### src/rtl/ro_puf_bank.sv
// Bank of N_CH emulated ring oscillators with a windowed rising-edge counter per channel.
// Optional challenge comparator (resp_o) is compiled in when RO_PUF_CHALLENGE_EN is defined.
//
// state     | meaning
// ----------+-----------------------------------------------------------
// S_IDLE    | waiting for start_i; counters hold their reset value
// S_MEASURE | window open; rising edges accumulate, busy_o high
// S_DONE    | window closed; counters frozen, done_o high until next start
module ro_puf_bank #(
  parameter  int N_CH     = 4,
  parameter  int STAGES   = 15,
  parameter  int DIV_BASE = 4,
  parameter  int DIV_STEP = 1,
  parameter  int WINDOW   = 256,
  parameter  int CNT_W    = 16,
  localparam int SEL_W    = (N_CH > 1) ? $clog2(N_CH) : 1
) (
  input  logic             clk_i,
  input  logic             rst_i,
  input  logic             enable_i,
  input  logic             start_i,
  input  logic [SEL_W-1:0] sel_i,
`ifdef RO_PUF_CHALLENGE_EN
  input  logic [SEL_W-1:0] chal_a_i,
  input  logic [SEL_W-1:0] chal_b_i,
  output logic             resp_o,
`endif
  output logic [CNT_W-1:0] count_o,
  output logic             busy_o,
  output logic             done_o
);

  localparam int DIV_MAX = DIV_BASE + (N_CH - 1) * DIV_STEP;
  localparam int DIV_W   = (DIV_MAX > 1) ? $clog2(DIV_MAX) : 1;
  localparam int WIN_W   = (WINDOW > 1) ? $clog2(WINDOW) : 1;
  localparam logic [WIN_W-1:0] WIN_LAST = WIN_W'(WINDOW - 1);
  localparam logic [CNT_W-1:0] CNT_MAX  = {CNT_W{1'b1}};

  function automatic logic [STAGES-1:0] seed_f();
    logic [STAGES-1:0] s;
    for (int k = 0; k < STAGES; k++) begin
      s[k] = ~k[0];
    end
    return s;
  endfunction

  localparam logic [STAGES-1:0] SEED = seed_f();

  typedef enum logic [1:0] {
    S_IDLE    = 2'd0,
    S_MEASURE = 2'd1,
    S_DONE    = 2'd2
  } state_t;

  logic [N_CH-1:0] rise;

  // Oscillator channels run independently of the FSM, including while idle.
  for (genvar g = 0; g < N_CH; g++) begin : g_ch
    localparam int DIV_G = DIV_BASE + g * DIV_STEP;
    localparam logic [DIV_W-1:0] DIV_LAST = DIV_W'(DIV_G - 1);

    logic [DIV_W-1:0]  div_q, div_d;
    logic [STAGES-1:0] ring_q, ring_d;
    logic              prev_q;
    logic              tick;
    logic              osc;

    assign tick    = (div_q == DIV_LAST);
    assign osc     = ring_q[STAGES-1];
    assign rise[g] = osc & ~prev_q;

    always_comb begin
      div_d  = tick ? '0 : div_q + DIV_W'(1);
      ring_d = ring_q;
      if (tick) begin
        ring_d = {~ring_q[STAGES-2:0], ~(enable_i & ring_q[STAGES-1])};
      end
    end

    always_ff @(posedge clk_i) begin
      if (rst_i) begin
        div_q  <= '0;
        ring_q <= SEED;
        prev_q <= SEED[STAGES-1];
      end else begin
        div_q  <= div_d;
        ring_q <= ring_d;
        prev_q <= osc;
      end
    end
  end

  state_t           state_q, state_d;
  logic [WIN_W-1:0] win_q, win_d;
  logic [CNT_W-1:0] cnt_q [N_CH];
  logic [CNT_W-1:0] cnt_d [N_CH];
`ifdef RO_PUF_CHALLENGE_EN
  logic             resp_q, resp_d;
  logic [CNT_W-1:0] chal_a_cnt, chal_b_cnt;
`endif

  always_comb begin
    state_d = state_q;
    win_d   = win_q;
    cnt_d   = cnt_q;
`ifdef RO_PUF_CHALLENGE_EN
    resp_d     = resp_q;
    chal_a_cnt = '0;
    chal_b_cnt = '0;
`endif
    case (state_q)
      S_IDLE, S_DONE: begin
        if (start_i) begin
          state_d = S_MEASURE;
          win_d   = '0;
          for (int i = 0; i < N_CH; i++) begin
            cnt_d[i] = '0;
          end
`ifdef RO_PUF_CHALLENGE_EN
          resp_d = 1'b0;
`endif
        end
      end
      S_MEASURE: begin
        for (int i = 0; i < N_CH; i++) begin
          if (rise[i] && (cnt_q[i] != CNT_MAX)) begin
            cnt_d[i] = cnt_q[i] + CNT_W'(1);
          end
        end
        win_d = win_q + WIN_W'(1);
        if (win_q == WIN_LAST) begin
          state_d = S_DONE;
`ifdef RO_PUF_CHALLENGE_EN
          // Compare the updated counts so the edge on the closing cycle is included.
          for (int i = 0; i < N_CH; i++) begin
            if (chal_a_i == SEL_W'(i)) chal_a_cnt = cnt_d[i];
            if (chal_b_i == SEL_W'(i)) chal_b_cnt = cnt_d[i];
          end
          resp_d = (chal_a_cnt > chal_b_cnt);
`endif
        end
      end
      default: state_d = S_IDLE;
    endcase
  end

  always_ff @(posedge clk_i) begin
    if (rst_i) begin
      state_q <= S_IDLE;
      win_q   <= '0;
      for (int i = 0; i < N_CH; i++) begin
        cnt_q[i] <= '0;
      end
`ifdef RO_PUF_CHALLENGE_EN
      resp_q <= 1'b0;
`endif
    end else begin
      state_q <= state_d;
      win_q   <= win_d;
      cnt_q   <= cnt_d;
`ifdef RO_PUF_CHALLENGE_EN
      resp_q <= resp_d;
`endif
    end
  end

  // Select values beyond the last channel read back as zero.
  always_comb begin
    count_o = '0;
    for (int i = 0; i < N_CH; i++) begin
      if (sel_i == SEL_W'(i)) count_o = cnt_q[i];
    end
  end

  assign busy_o = (state_q == S_MEASURE);
  assign done_o = (state_q == S_DONE);
`ifdef RO_PUF_CHALLENGE_EN
  assign resp_o = resp_q;
`endif

endmodule

### config.mk
export PLATFORM = asap7
export DESIGN_NAME = ro_puf_bank
export DESIGN_NICKNAME = d
export VERILOG_FILES = /design/src/rtl/ro_puf_bank.sv
export SDC_FILE = /design/constraint.sdc
export NUM_CORES = 1
export LEC_CHECK = 0
export ABC_CLOCK_PERIOD_IN_PS = 410
export BUFFER_PORTS_ARGS = -buffer_cell BUFx2_ASAP7_75t_R
export CORE_MARGIN = 1
export CORE_UTILIZATION = 65
export CORNER = BC
export DETAILED_ROUTE_END_ITERATION = 10
export GPL_TIMING_DRIVEN = 0
export PLACE_DENSITY = 0.85
export REMOVE_ABC_BUFFERS = 1
export SLEW_MARGIN = 20
export SYNTH_ARGS = -nofsm -noshare
export SYNTH_HDL_FRONTEND = slang
export SYNTH_SLANG_ARGS = --single-unit
### constraint.sdc
# times in ps, capacitances in fF
create_clock -name clk_i -period 410 [get_ports clk_i]
set_clock_uncertainty 15 [all_clocks]
set_input_delay 102.5 -clock clk_i [delete_from_list [all_inputs] [get_ports clk_i]]
set_output_delay 102.5 -clock clk_i [all_outputs]
set_load 2 [all_outputs]
### asap7_excerpts/config.mk
# Some lines of asap7/config.mk
# The design's config.mk overrides what is set with ?=.
export DONT_USE_CELLS          = *x1p*_ASAP7* *xp*_ASAP7*
export DONT_USE_CELLS          += SDF* ICG*
export IO_PLACER_H             ?= M4
export IO_PLACER_V             ?= M5
export MIN_ROUTING_LAYER       ?= M2
export MIN_CLK_ROUTING_LAYER   ?= M4
export MAX_ROUTING_LAYER       ?= M7
### asap7_excerpts/tech.lef
# Some lines of asap7/lef/asap7_tech_1x_201209.lef
LAYER M1
  TYPE ROUTING ;
  DIRECTION VERTICAL ;
  PITCH 0.036 ;
  WIDTH 0.018 ;
END M1
LAYER M2
  TYPE ROUTING ;
  DIRECTION HORIZONTAL ;
  WIDTH 0.018 ;
  PITCH 0.045 0.036 ;
END M2
LAYER M3
  TYPE ROUTING ;
  DIRECTION VERTICAL ;
  PITCH 0.036 ;
  WIDTH 0.018 ;
END M3
LAYER M4
  TYPE ROUTING ;
  DIRECTION HORIZONTAL ;
  PITCH 0.048 ;
  WIDTH 0.024 ;
END M4
LAYER M5
  TYPE ROUTING ;
  DIRECTION VERTICAL ;
  PITCH 0.048 ;
  WIDTH 0.024 ;
END M5
LAYER M6
  TYPE ROUTING ;
  DIRECTION HORIZONTAL ;
  PITCH 0.064 ;
  WIDTH 0.032 ;
END M6
LAYER M7
  TYPE ROUTING ;
  DIRECTION VERTICAL ;
  PITCH 0.064 ;
  WIDTH 0.032 ;
  TYPE ROUTING ;
  DIRECTION VERTICAL ;
END M7
# Some lines of asap7/lef/asap7sc7p5t_28_R_1x_220121a.lef
SITE asap7sc7p5t
  CLASS CORE ;
  SIZE 0.054 BY 0.270 ;
END asap7sc7p5t
### asap7_excerpts/setRC.tcl
# Some lines of asap7/setRC.tcl
# Resistance in kohm and capacitance in fF, per um of wire. Final timing uses extracted values instead.
set_layer_rc -layer M2 -resistance 4.62311E-02 -capacitance 1.84542E-01
set_layer_rc -layer M3 -resistance 3.63251E-02 -capacitance 1.53955E-01
set_layer_rc -layer M4 -resistance 2.03083E-02 -capacitance 1.89434E-01
set_layer_rc -layer M5 -resistance 1.93005E-02 -capacitance 1.71593E-01
set_layer_rc -layer M6 -resistance 1.18619E-02 -capacitance 1.76146E-01
set_layer_rc -layer M7 -resistance 1.25311E-02 -capacitance 1.47030E-01
set_wire_rc -signal -resistance 3.23151E-02 -capacitance 1.73323E-01
set_wire_rc -clock -resistance 5.13971E-02 -capacitance 1.44549E-01
### asap7_excerpts/cells.lib
/* An excerpt, not the whole library; the values are those that the flow read. It holds, for a
   selection of cell families, the type with the most instances after synthesis (run 1). Some cells
   of the worst setup path after synthesis (run 1) are included. Delay tables are given for some
   arcs of that path, cut to the rows and columns near its slews and loads. Of an arc's conditions,
   only those that set its delay on the path are kept. Further tables are examples, with their first
   few index points only. All files have the units and conditions of the first. Everything else is
   left out. */
/* asap7/lib/NLDM/asap7sc7p5t_AO_RVT_FF_nldm_211120.lib.gz */
library (asap7sc7p5t_AO_RVT_FF_nldm_211120) {
  delay_model : table_lookup;
  capacitive_load_unit (1,ff);
  leakage_power_unit : "1pW";
  time_unit : "1ps";
  voltage_unit : "1V";
  nom_temperature : 0;
  nom_voltage : 0.77;
  operating_conditions (PVT_0P77V_0C) {
    process : 1;
    temperature : 0;
    voltage : 0.77;
  }
  lu_table_template (delay_template_7x7_x1) {
    variable_1 : input_net_transition;
    variable_2 : total_output_net_capacitance;
  }
  cell (AO21x1_ASAP7_75t_R) {
    area : 0.08748;
    leakage_power () {
      value : 82.0151;
    }
    pin (Y) {
      direction : output;
      function : "(A1 * A2) + (B)";
      max_capacitance : 46.08;
      timing () {
        related_pin : "B";
        timing_sense : positive_unate;
        timing_type : combinational;
        when : "(!A1 * A2)";
        cell_fall (delay_template_7x7_x1) {
          index_1 ("5, 10");
          index_2 ("0.72, 1.44, 2.88, 5.76");
          values ( \
            "14.9859, 17.1689, 20.9613, 27.8794", \
            "16.1007, 18.2854, 22.0666, 28.9953" \
          );
        }
      }
    }
    pin (A1) {
      direction : input;
      capacitance : 0.620008;
      rise_capacitance : 0.620008;
      fall_capacitance : 0.611597;
    }
    pin (A2) {
      direction : input;
      capacitance : 0.634173;
      rise_capacitance : 0.634173;
      fall_capacitance : 0.634001;
    }
    pin (B) {
      direction : input;
      capacitance : 0.634463;
      rise_capacitance : 0.626818;
      fall_capacitance : 0.634463;
    }
  }
}
/* asap7/lib/NLDM/asap7sc7p5t_INVBUF_RVT_FF_nldm_220122.lib.gz */
library (asap7sc7p5t_INVBUF_RVT_FF_nldm_211120) {
  lu_table_template (delay_template_7x7_x1) {
    variable_1 : input_net_transition;
    variable_2 : total_output_net_capacitance;
  }
  cell (BUFx2_ASAP7_75t_R) {
    area : 0.0729;
    pin (Y) {
      direction : output;
      function : "A";
      max_capacitance : 92.16;
      timing () {
        related_pin : "A";
        timing_sense : positive_unate;
        timing_type : combinational;
        cell_rise (delay_template_7x7_x1) {
          index_1 ("5, 10, 20, 40");
          index_2 ("2.88, 5.76, 11.52, 23.04");
          values ( \
            "15.1458, 19.2469, 27.0069, 42.2618", \
            "16.6819, 20.7855, 28.5441, 43.7948", \
            "19.4002, 23.4934, 31.2509, 46.5124", \
            "23.184, 27.2907, 35.1222, 50.3904" \
          );
        }
      }
    }
    pin (A) {
      direction : input;
      capacitance : 0.577042;
      rise_capacitance : 0.577042;
      fall_capacitance : 0.576706;
    }
  }
  cell (INVx1_ASAP7_75t_R) {
    area : 0.04374;
    leakage_power () {
      value : 32.6162;
    }
    pin (Y) {
      direction : output;
      function : "!A";
      max_capacitance : 46.08;
    }
    pin (A) {
      direction : input;
      capacitance : 0.683716;
      rise_capacitance : 0.683678;
      fall_capacitance : 0.683716;
    }
  }
}
/* asap7/lib/NLDM/asap7sc7p5t_OA_RVT_FF_nldm_211120.lib.gz */
library (asap7sc7p5t_OA_RVT_FF_nldm_211120) {
  lu_table_template (delay_template_7x7_x1) {
    variable_1 : input_net_transition;
    variable_2 : total_output_net_capacitance;
  }
  cell (OA211x2_ASAP7_75t_R) {
    area : 0.11664;
    pin (Y) {
      direction : output;
      function : "(A1 * B * C) + (A2 * B * C)";
      max_capacitance : 92.16;
      timing () {
        related_pin : "B";
        timing_sense : positive_unate;
        timing_type : combinational;
        when : "(A1 * A2 * C)";
        cell_fall (delay_template_7x7_x1) {
          index_1 ("10, 20, 40");
          index_2 ("1.44, 2.88");
          values ( \
            "27.1545, 30.0301", \
            "30.2822, 33.1619", \
            "37.2423, 40.0897" \
          );
        }
      }
    }
    pin (A1) {
      direction : input;
      capacitance : 0.541166;
      rise_capacitance : 0.536639;
      fall_capacitance : 0.541166;
    }
    pin (A2) {
      direction : input;
      capacitance : 0.570419;
      rise_capacitance : 0.570067;
      fall_capacitance : 0.570419;
    }
    pin (B) {
      direction : input;
      capacitance : 0.437017;
      rise_capacitance : 0.437017;
      fall_capacitance : 0.430291;
    }
    pin (C) {
      direction : input;
      capacitance : 0.447261;
      rise_capacitance : 0.447261;
      fall_capacitance : 0.439142;
    }
  }
}
/* asap7/lib/NLDM/asap7sc7p5t_SIMPLE_RVT_FF_nldm_211120.lib.gz */
library (asap7sc7p5t_SIMPLE_RVT_FF_nldm_250407) {
  lu_table_template (delay_template_7x7) {
    variable_1 : input_net_transition;
    variable_2 : total_output_net_capacitance;
  }
  power_lut_template (power_template_7x7) {
    variable_1 : input_transition_time;
    variable_2 : total_output_net_capacitance;
  }
  cell (NAND2x1_ASAP7_75t_R) {
    area : 0.08748;
    cell_leakage_power : 73.0228;
    leakage_power () {
      value : 73.0228;
    }
    pin (Y) {
      direction : output;
      function : "(!A) + (!B)";
      max_capacitance : 46.08;
      timing () {
        related_pin : "B";
        timing_sense : negative_unate;
        timing_type : combinational;
        cell_fall (delay_template_7x7) {
          index_1 ("20, 40");
          index_2 ("0.72, 1.44");
          values ( \
            "7.52647, 9.95867", \
            "9.01385, 12.2779" \
          );
        }
      }
      internal_power () {
        related_pin : "B";
        rise_power (power_template_7x7) {
          index_1 ("5, 10");
          index_2 ("0.72, 1.44");
          values ( \
            "0.258992, 0.283162", \
            "0.236216, 0.257186" \
          );
        }
      }
    }
    pin (A) {
      direction : input;
      capacitance : 1.07898;
      rise_capacitance : 1.07898;
      fall_capacitance : 1.04531;
    }
    pin (B) {
      direction : input;
      capacitance : 1.08055;
      rise_capacitance : 1.07894;
      fall_capacitance : 1.08055;
    }
  }
}
/* asap7/lib/NLDM/asap7sc7p5t_SEQ_RVT_FF_nldm_220123.lib */
library (asap7sc7p5t_SEQ_RVT_FF_nldm_220123) {
  power_lut_template (passive_power_template_7x1) {
    variable_1 : input_transition_time;
  }
  cell (DFFHQNx1_ASAP7_75t_R) {
    area : 0.2916;
    leakage_power () {
      value : 150.698;
    }
    pin (QN) {
      direction : output;
      function : "IQN";
      max_capacitance : 46.08;
    }
    pin (CLK) {
      direction : input;
      capacitance : 0.52201;
      rise_capacitance : 0.517449;
      fall_capacitance : 0.52201;
      internal_power () {
        when : "(!D * !QN)";
        fall_power (passive_power_template_7x1) {
          index_1 ("5, 10, 20");
          values ( \
            "0.729938, 0.724046, 0.718802" \
          );
        }
      }
    }
    pin (D) {
      direction : input;
      capacitance : 0.62135;
      rise_capacitance : 0.62135;
      fall_capacitance : 0.619256;
    }
    ff (IQN,IQNN) {
      clocked_on : "CLK";
      next_state : "!D";
    }
  }
}
### The excerpt's cells in the synthesized netlist (run 1)

Instances and area
* DFFHQNx1: count 150, total area 43.740 µm²
* NAND2x1: count 101, total area 8.835 µm²
* AO21x1: count 93, total area 8.136 µm²
* INVx1: count 78, total area 3.412 µm²
* OA211x2: count 55, total area 6.415 µm²
* BUFx2: count 52, total area 3.791 µm²
* other types (29): count 353, total area 35.677 µm²
* total: count 882, total area 110.006 µm²

### Slew, load and delay along the worst setup path after synthesis (run 1)

Ideal clock, no wire load.

* path kind: input -> output
* input arrival: 102.5 ps

Arcs
* BUFx2: timing arc A->Y, transitions rise->rise, input transition 0.0 ps, load capacitance 7.78 fF, arc delay 20.4 ps
* BUFx2: timing arc A->Y, transitions rise->rise, input transition 25.9 ps, load capacitance 10.94 fF, arc delay 31.6 ps
* NAND2x1: timing arc B->Y, transitions rise->fall, input transition 35.4 ps, load capacitance 0.43 fF, arc delay 7.4 ps
* OA211x2: timing arc B->Y, transitions fall->fall, input transition 10.2 ps, load capacitance 0.63 fF, arc delay 25.6 ps
* AO21x1: timing arc B->Y, transitions fall->fall, input transition 9.2 ps, load capacitance 2.00 fF, arc delay 19.6 ps

* arrival: 207.1 ps
* data required time: 292.5 ps
* setup slack: 85.4 ps

==> impl_metrics.tcl, run 1 <==
set metrics [dict create \
    tritoncts.num_buffers 17 \
    hold_path_depth 1 \
    worst_slew_pin_slew_ps 221 \
    p_comb_share_pct 6.9 \
    register_to_register_path_setup_slack_ps 106 \
    switching_share_pct 24.9 \
    mappedNetlistArea_sq_um 110 \
    place.detailed.instances 946 \
    die-area_sq_um 225 \
    tritoncts "built" \
    cp_max_fo 64 \
    power.switching_mw 0.295 \
    p_int_mw 0.891 \
    critPathLaunch "sel_i[1]" \
    gr-usage-all-layers_pct 10.5 \
    share_of_cells_above_drive_strength_1_pct 25.7 \
    synthDominantAreaCellType "DFFHQNx1_ASAP7_75t_R" \
    yosys_register_bits 150 \
    die_h_um 15.0 \
    place_area_sq_um 111 \
    antenna_cells_inserted 0 \
    layout.core_utilization_pct 70.7 \
    finalSetupTns_ps 0 \
    finalCritPeriodShare_pct 99.3 \
    clock_power_share_pct 44.9 \
    clock_latency_ps 63 \
    netlist_top_cells_area "DFFHQNx1_ASAP7_75t_R 40%, NAND2x1_ASAP7_75t_R 8.0%, AO21x1_ASAP7_75t_R 7.4%" \
    timing.hold.worst.class "flop to flop" \
    timing.critical_path.required_ps 293 \
    detail-route-antenna-nets 0 \
    core_region_area_sq_um 164 \
    cap_viol_max_count 0 \
    hold_path_startpoint "cnt_q[47]" \
    worst-r2r-cell-count 4 \
    dr.pass1.iters 4 \
    drtIter0Drc 257 \
    final_critical_path_setup_slack_ps 2.77 \
    worst_setup_path_end_kind "output port" \
    fin_nets 877 \
    layout_min_cycle_time_ps 407 \
    synthArstFlopShare_pct 0 \
    unrepaired_setup_endpoints_after_global_routing "false" \
    first_global_vias 7058 \
    flow.area_growth_from_synthesis_pct 5.71 \
    place.detailed.hpwl_um 1300 \
    arrival_ps 290 \
    cts-root-to-sink-buffers 2 \
    m3RoutedLength_um 988 \
    timing.final.max_slew_violations 0 \
    report.final.setup_viol 0 \
    synth_top_flop_cell "DFFHQNx1_ASAP7_75t_R" \
    synth_sequential_area_ratio_pct 39.8 \
    leading_cell_type_in_the_layout_fill_and_taps_excluded "DFFHQNx1_ASAP7_75t_R" \
    htree_num_levels 4 \
    dp_worst_setup_slack_ps -63.3 \
    irDropWorstVdd_uv 4030 \
    post-route-drc-count 0 \
    power.share.sequential_pct 48.1 \
    route.layer.m2.wl_um 719 \
    finalHoldViolCount 0 \
    worst_setup_path_start_kind "primary input" \
    finalNonFillerCells 978 \
    totalWireLength_um 1920 \
    layout.cells.most_common_list "150 x DFFHQNx1_ASAP7_75t_R, 101 x NAND2x1_ASAP7_75t_R, 93 x AO21x1_ASAP7_75t_R" \
    grt_max_degree 73 \
    leakage_nw 74.7 \
    grt_pass1_wl_um 3170 \
    worst_hold_path.endpoint "cnt_q[47]" \
    post_synth.cell_area_avg_sq_um 0.125 \
    ys.warnings.count 1 \
    floorplan.io_pins 24 \
    setup.worst_path.class "primary input to output port" \
    via_density_per_instance 7.79 \
    synth_cells 882 \
    m4_wirelength_um 164 \
    power_per_cell_area_nw_per_um2 10200 \
    globalRouteOverflowTotal 0 \
    detailroute.via_count 7614 \
    max_freq_mhz 2460 \
    n_fill_cell 778 \
    clkSinkCount 150 \
    worst_slew_margin_rel_pct 31.0 \
    outcome "finished clean" \
    postLayoutCellArea_sq_um 116 \
    placementRows 47 \
    regToRegStartpoint "state_q[0]" \
    initial_utilization_pct 66.9 \
    port_buffers 23 \
    portion_of_synthesized_cell_area_occupied_by_the_leading_cell_type_pct 39.8 \
    cts.reportedPaths.clkPinSlew_ps 13 \
    gp_routability_congestion 0.592 \
    count_of_distinct_cell_types_in_the_synthesized_netlist 35 \
    r2r-end "cnt_q[52]" \
    wire_per_inst_um 1.96 \
    clock_tree.root_cell "BUFx4_ASAP7_75t_R" \
    floorplan.die.width_um 15.0 \
]
## power groups by stage
stage / clock (mW) / sequential, mW / combinational, mW
after floorplan: 0 / 0.588 / 0.0572
after global placement: 0 / 0.588 / 0.0795
after detailed placement: 0 / 0.589 / 0.0814
after CTS: 0.535 / 0.571 / 0.0817
after global routing: 0.553 / 0.571 / 0.0859
final: 0.533 / 0.571 / 0.0822
## sequential cells by signal, summed over array words and instances, names as in the netlist
register	flops
g_ch.ring_q	60
state_q	2
g_ch.prev_q	4
g_ch.div_q	12
cnt_q	64
win_q	8
## per-stage QoR
step           power (mW)  hold WS, ps
3_5_place_dp        0.670         23.8
3_3_place_gp        0.668         22.8
6_report             1.19         23.6
2_1_floorplan       0.645         21.8
4_1_cts              1.19         24.0
5_1_grt              1.21         25.3
## kinds of logic after synthesis
group                  synth area share, %
XOR/XNOR                              1.31
buffers and inverters                 6.76
AO/OA/AOI/OAI                         21.7
AND/OR/NAND/NOR                       30.5
flip-flops                            39.8
## synth_stat cells, types with 8 or more instances
| library cell | n |
|---|---|
| DFFHQNx1_ASAP7_75t_R | 150 |
| NAND2x1_ASAP7_75t_R | 101 |
| AO21x1_ASAP7_75t_R | 93 |
| INVx1_ASAP7_75t_R | 78 |
| OA211x2_ASAP7_75t_R | 55 |
| BUFx2_ASAP7_75t_R | 52 |
| OR2x2_ASAP7_75t_R | 48 |
| NOR2x1_ASAP7_75t_R | 45 |
| OR3x1_ASAP7_75t_R | 44 |
| AND3x1_ASAP7_75t_R | 36 |
| OR4x1_ASAP7_75t_R | 33 |
| AND2x2_ASAP7_75t_R | 27 |
| OA21x2_ASAP7_75t_R | 24 |
| OAI21x1_ASAP7_75t_R | 21 |
| OR5x1_ASAP7_75t_R | 14 |
| AO32x1_ASAP7_75t_R | 9 |
| AOI21x1_ASAP7_75t_R | 8 |
| AOI22x1_ASAP7_75t_R | 8 |
## critical path, cell delays in order
cell                 delay [ps]
BUFx2_ASAP7_75t_R            68
OA211x2_ASAP7_75t_R          56
AO21x1_ASAP7_75t_R           19
BUFx2_ASAP7_75t_R            16
## metal layers
layer | track usage (%) | part of all wire [%] | up-vias
M4 | 2.45 | 8.5 | 35
M6 | 0 | 0.16 | 0
M2 | 23.4 | 37 | 4142
M3 | 22.0 | 51 | 398
M5 | 2.93 | 2.2 | 3
M7 | 0 | 0 | -
M1 | - | - | 3036
## timing repair
| item | in CTS | in global routing |
|---|---|---|
| hold buffers | 0 | 0 |
| setup buffers | 0 | 0 |
| endpoints found under the hold margin | 0 | 0 |
| resized for setup | 1 | 0 |
| endpoints found under the setup margin | 2 | 0 |
## final cells by class
type | count | area, sq um | share of cell area (%)
inverter | 78 | 3.43 | 2.95
clock buffer | 21 | 4.07 | 3.50
multi-input combinational | 600 | 58.8 | 50.6
tap | 94 | 2.74 | 2.36
timing repair buffer | 24 | 2.01 | 1.73
sequential | 150 | 43.7 | 37.6
clock inverter | 11 | 1.47 | 1.27
## how the worst max path moves through the flow
stage,depth (start not counted),slack (ps),endpoint
2_1_floorplan,5,57,cnt_q[38]
3_3_place_gp,5,-167,cnt_q[14]
3_5_place_dp,7,-63,cnt_q[38]
4_1_cts,4,12,count_o[1]
5_1_grt,4,4,count_o[2]
6_report,4,3,count_o[1]
Note: power is estimated with default switching activity, not from simulation.
==> run 2, diff against run 1 <==
--- a/config.mk
+++ b/config.mk
@@ -7,7 +7,7 @@
 export LEC_CHECK = 0
 export ABC_CLOCK_PERIOD_IN_PS = 410
 export BUFFER_PORTS_ARGS = -buffer_cell BUFx2_ASAP7_75t_R
-export CORE_MARGIN = 1
+export CORE_MARGIN = 3
 export CORE_UTILIZATION = 65
 export CORNER = BC
 export DETAILED_ROUTE_END_ITERATION = 10
==> constraint.sdc (replaced) <==
# times in ps, capacitances in fF
create_clock -name clk_i -period 410 [get_ports clk_i]
set_clock_uncertainty 15 [all_clocks]
set_input_delay 61.5 -clock clk_i [delete_from_list [all_inputs] [get_ports clk_i]]
set_output_delay 61.5 -clock clk_i [all_outputs]
set_load 2 [all_outputs]
==> run 2 against run 1 <==
  * Final cell count rose by 0.20%
  * Clock power rose by 3%
  * Hold slack got worse by 18 ps
  * Die area rose by 60%
  * Final area rose by 0.90%
  * Worst setup slack improved by 75 ps
  * Power rose by 1.8%
  * First-iteration DRC count fell by 6.6%
  * Highest routed layer is now M5
  * Core utilization rose by 0.64 points
  * Combinational power rose by 4.4%
==> impl_metrics.tcl, run 2 (synthesized netlist as in run 1, its figures left out) <==
set metrics [dict create \
    hold_buffers 0 \
    die_h_um 19.0 \
    fin_nets 880 \
    layout.core_utilization_pct 71.3 \
    finalHoldWorstSlack_ps 5.29 \
    timing.final.max_slew_violations 0 \
    report.final.setup_viol 0 \
    htree_num_levels 4 \
    finalCritPeriodShare_pct 81.1 \
    power.switching_mw 0.298 \
    p_comb_share_pct 7.1 \
    port_buffers 23 \
    power.share.sequential_pct 47.3 \
    post_cts.repair.setup_buffers 0 \
    tritoncts "built" \
    worst-r2r-cell-count 4 \
    final_critical_path_setup_slack_ps 77.5 \
    arrival_ps 256 \
    place_area_sq_um 111 \
    cts-root-to-sink-buffers 2 \
    gp_routability_congestion 0.571 \
    worst_setup_path_end_kind "output port" \
    core_region_area_sq_um 164 \
    clock_power_share_pct 45.6 \
    tritoncts.num_buffers 17 \
    switching_share_pct 24.7 \
    leading_cell_type_in_the_layout_fill_and_taps_excluded "DFFHQNx1_ASAP7_75t_R" \
    via_density_per_instance 7.95 \
    drtIter0Drc 240 \
    gr-usage-all-layers_pct 6.58 \
    worst_setup_path_start_kind "primary input" \
    top_register "cnt_q" \
    cap_viol_max_count 0 \
    post-route-drc-count 0 \
    antenna_cells_inserted 0 \
    timing.hold.worst.class "primary input to flop" \
    dr.pass1.iters 4 \
    layout_min_cycle_time_ps 333 \
    cts-resized-gates 0 \
    clock_latency_ps 63 \
    floorplan.die.width_um 19.0 \
    clkSinkCount 150 \
    layout.cells.most_common_list "150 x DFFHQNx1_ASAP7_75t_R, 101 x NAND2x1_ASAP7_75t_R, 93 x AO21x1_ASAP7_75t_R" \
    first_global_vias 7097 \
    wire_per_inst_um 2.07 \
    placementRows 47 \
    grt_pass1_wl_um 3270 \
    largest_register_ff_count 64 \
    outcome "finished clean" \
    cp_max_fo 64 \
    postLayoutCellArea_sq_um 117 \
    hold_path_depth 2 \
    clock_tree.root_cell "BUFx4_ASAP7_75t_R" \
    detail-route-antenna-nets 0 \
    largest_registers "cnt_q x64, g_ch.ring_q x60, g_ch.div_q x12" \
    n_fill_cell 777 \
    totalWireLength_um 2030 \
    finalHoldViolCount 0 \
    globalRouteOverflowTotal 0 \
    gr-usage-m3_pct 13.6 \
    grt_most_used_layer "M2" \
    timing.critical_path.required_ps 334 \
    initial_utilization_pct 66.9 \
    flow.area_growth_from_synthesis_pct 6.67 \
    worst_slew_pin_slew_ps 236 \
    irDropWorstVdd_uv 4820 \
    power_mw 1.21 \
    cts.reportedPaths.clkPinSlew_ps 12 \
    unrepaired_setup_endpoints_after_global_routing "false" \
    max_freq_mhz 3010 \
    p_int_mw 0.910 \
    grt_max_degree 73 \
    leakage_nw 75.8 \
    power_per_cell_area_nw_per_um2 10300 \
    groute.layer.m4.usage_pct 2.34 \
    place.detailed.hpwl_um 1360 \
    die-area_sq_um 361 \
    use_m2_pct 14.5 \
    setup.worst_path.class "primary input to output port" \
    floorplan.io_pins 24 \
    detailroute.via_count 7789 \
    register_to_register_path_setup_slack_ps 102 \
    share_of_cells_above_drive_strength_1_pct 25.8 \
    worst_slew_margin_rel_pct 26.3 \
    dp_worst_setup_slack_ps -3.26 \
]
[run 2: per-layer routing]
layer | wire length (um) | vias to the layer above
M1 | - | 3041
M2 | 761 | 4212
M3 | 1020 | 486
M4 | 203 | 50
M5 | 42 | 0
M6 | 0 | 0
M7 | 0 | -
[run 2: critical path, stage by stage]
cell                 delay (ps)
BUFx2_ASAP7_75t_R            62
OA211x2_ASAP7_75t_R          58
AO21x1_ASAP7_75t_R           17
BUFx2_ASAP7_75t_R            16
[run 2: cell type report]
class	instances	area [sq um]	share of cell area [%]
Tap cell	94	2.74	2.34
Inverter	78	3.43	2.92
Sequential cell	150	43.7	37.3
Timing Repair Buffer	27	2.87	2.45
Clock inverter	10	1.46	1.24
Multi-Input combinational cell	600	58.8	50.1
Clock buffer	21	4.27	3.64
[run 2: worst paths after layout]
path                                  from          to
worst min-delay path                 rst_i    cnt_q[2]
worst max-delay path              sel_i[1]  count_o[2]
worst max register to register  state_q[0]   cnt_q[33]
worst min register to register   cnt_q[47]   cnt_q[47]
[run 2: power groups by stage]
stage	Combinational, mW	Clock [mW]	Sequential (mW)
global route	0.0892	0.573	0.571
detailed placement	0.0826	0	0.589
global placement	0.0803	0	0.589
floorplan	0.0572	0	0.588
finish	0.0858	0.551	0.571
CTS	0.0829	0.554	0.571
[run 2: through the flow]
stage / std cells / setup TNS, ps
after floorplan: 828 / 0
after global routing: 980 / 0
after CTS: 978 / 0
after global placement: 945 / -8047
after detailed placement: 947 / -4.69
final: 980 / 0
==> run 3, diff against run 2 <==
--- a/config.mk
+++ b/config.mk
@@ -5,14 +5,14 @@
 export SDC_FILE = /design/constraint.sdc
 export NUM_CORES = 1
 export LEC_CHECK = 0
-export ABC_CLOCK_PERIOD_IN_PS = 410
+export ABC_CLOCK_PERIOD_IN_PS = 270
 export BUFFER_PORTS_ARGS = -buffer_cell BUFx2_ASAP7_75t_R
 export CORE_MARGIN = 3
-export CORE_UTILIZATION = 65
+export CORE_UTILIZATION = 56
 export CORNER = BC
 export DETAILED_ROUTE_END_ITERATION = 10
 export GPL_TIMING_DRIVEN = 0
-export PLACE_DENSITY = 0.85
+export PLACE_DENSITY = 0.78
 export REMOVE_ABC_BUFFERS = 1
 export SLEW_MARGIN = 20
 export SYNTH_ARGS = -nofsm -noshare
==> constraint.sdc (replaced) <==
# times in ps, capacitances in fF
create_clock -name clk_i -period 270 [get_ports clk_i]
set_clock_uncertainty 15 [all_clocks]
set_input_delay 40.5 -clock clk_i [delete_from_list [all_inputs] [get_ports clk_i]]
set_output_delay 40.5 -clock clk_i [all_outputs]
set_load 2 [all_outputs]
==> run 3 against run 2 <==
  * Final area grew 1.7%
  * Register-to-register slack worse by 91 ps
  * Final cell count increased by 1.0%
  * Power is 61% higher
  * First-iteration DRC count grew 37%
==> impl_metrics.tcl, run 3 (synthesized netlist as in run 1, its figures left out) <==
set metrics [dict create \
    core_region_area_sq_um 193 \
    die_h_um 20.0 \
    worst-r2r-cell-count 5 \
    clkSinkCount 150 \
    worst_setup_path_start_kind "flop" \
    clock_tree.root_cell "BUFx4_ASAP7_75t_R" \
    gr-usage-all-layers_pct 5.63 \
    via_density_per_instance 7.47 \
    timing.hold.worst.class "primary input to flop" \
    worst_setup_path_end_kind "flop" \
    switching_share_pct 25.3 \
    layout_min_cycle_time_ps 259 \
    leakage_nw 76.5 \
    hold_path_startpoint "enable_i" \
    largest_registers "cnt_q x64, g_ch.ring_q x60, g_ch.div_q x12" \
    gp_routability_congestion 0.547 \
    final-seq-area_sq_um 43.8 \
    p_comb_share_pct 6.6 \
    worst_hold_path.endpoint "g_ch[2].ring_q[0]" \
    detail-route-antenna-nets 0 \
    first_global_vias 6570 \
    cts-root-to-sink-buffers 2 \
    timing.critical_path.required_ps 306 \
    post-route-drc-count 0 \
    clock_power_share_pct 48.8 \
    layout.core_utilization_pct 62.0 \
    n_fill_cell 949 \
    power.share.sequential_pct 44.6 \
    grt_pass1_wl_um 3090 \
    floorplan.io_pins 24 \
    initial_utilization_pct 57.1 \
    share_of_cells_above_drive_strength_1_pct 26.7 \
    timing.final.max_slew_violations 0 \
    setup.worst_path.class "flop to flop" \
    leading_cell_type_in_the_layout_fill_and_taps_excluded "DFFHQNx1_ASAP7_75t_R" \
    clock_latency_ps 64 \
    multi_input_area_sq_um 59.0 \
    worst_slew_margin_rel_pct 41.1 \
    detailroute.via_count 7391 \
    finalSetupTns_ps 0 \
    report.final.setup_viol 0 \
    globalRouteOverflowTotal 0 \
    port_buffers 23 \
    placementRows 51 \
    drtIter0Drc 328 \
    top_register "cnt_q" \
    hold_path_depth 4 \
    layout.cells.most_common_list "149 x DFFHQNx1_ASAP7_75t_R, 99 x NAND2x1_ASAP7_75t_R, 93 x AO21x1_ASAP7_75t_R" \
    die-area_sq_um 401 \
    wire_per_inst_um 1.94 \
    cp_max_fo 8 \
    grt_max_degree 73 \
    power.switching_mw 0.490 \
    unrepaired_setup_endpoints_after_global_routing "false" \
    place.detailed.hpwl_um 1250 \
    fin_nets 881 \
    flow.area_growth_from_synthesis_pct 8.50 \
    floorplan.die.width_um 20.0 \
    register_to_register_path_setup_slack_ps 11 \
    finalHoldViolCount 0 \
    outcome "finished clean" \
    tritoncts.num_buffers 17 \
    power_per_cell_area_nw_per_um2 16200 \
    regToRegStartpoint "cnt_q[32]" \
    arrival_ps 296 \
    tritoncts "built" \
    irDropWorstVdd_uv 6260 \
    p_int_mw 1.45 \
    largest_register_ff_count 64 \
    finalCritPeriodShare_pct 96.0 \
    totalWireLength_um 1920 \
    cts.reportedPaths.clkPinSlew_ps 14 \
    r2r-end "cnt_q[47]" \
    htree_num_levels 4 \
    cap_viol_max_count 0 \
    dr.pass1.iters 4 \
    antenna_cells_inserted 0 \
    max_freq_mhz 3860 \
    worst_slew_pin_slew_ps 188 \
]
-- run 3: worst max path at each step --
| stage | from | endpoint | slack [ps] | depth (start not counted) |
|---|---|---|---|---|
| floorplan | rst_i | cnt_q[38] | -21 | 5 |
| global placement | rst_i | cnt_q[14] | -265 | 5 |
| detailed placement | rst_i | cnt_q[14] | -147 | 6 |
| CTS | state_q[0] | busy_o | 6 | 4 |
| global route | cnt_q[17] | cnt_q[18] | 5 | 5 |
| finish | cnt_q[32] | cnt_q[47] | 11 | 5 |
-- run 3: metal layers --
layer  wire, um  global-route usage [%]  up-vias
M6            0                       0        0
M5           14                   0.882        0
M4          155                    1.95       19
M3          903                    10.4      324
M7            0                       0        -
M1            -                       -     3044
M2          847                    14.0     4004
-- run 3: area by class of cell --
cell class / count / share of cell area [%]
sequential: 150 / 36.7
clock inverter: 11 / 2.53
inverter: 78 / 2.91
clock buffer: 21 / 3.98
multi-input combinational: 600 / 49.5
tap: 102 / 2.49
timing repair buffer: 28 / 1.98
-- run 3: power groups by stage --
stage	logic, mW	registers [mW]	clock network [mW]
finish	0.128	0.865	0.946
global route	0.134	0.865	0.979
CTS	0.125	0.867	0.951
detailed placement	0.124	0.894	0
global placement	0.123	0.894	0
floorplan	0.0868	0.893	0
-- run 3: stage by stage --
step                cell area (sq um)  instances  total power, mW  setup slack (ps)  hold slack [ps]
floorplan                         106        828            0.980             -21.1             20.2
global placement                  111        953             1.02              -265             22.9
detailed placement                111        954             1.02              -147             23.5
CTS                               119        988             1.94              6.10             6.19
global route                      119        990             1.98              5.18             5.46
finish                            119        990             1.94              10.9             6.55
-- run 3: worst max-delay path, stage by stage, from the launching register on --
cell	delay [ps]
DFFHQNx1_ASAP7_75t_R	55
OR3x2_ASAP7_75t_R	40
OR5x1_ASAP7_75t_R	46
OR5x1_ASAP7_75t_R	47
OR4x2_ASAP7_75t_R	36
OAI21x1_ASAP7_75t_R	6
-- run 3: timing repair --
action	CTS	global route
hold buffers	2	0
resized for setup	11	0
hold endpoints to repair	1	0
setup endpoints to repair	51	1
setup buffers	0	2
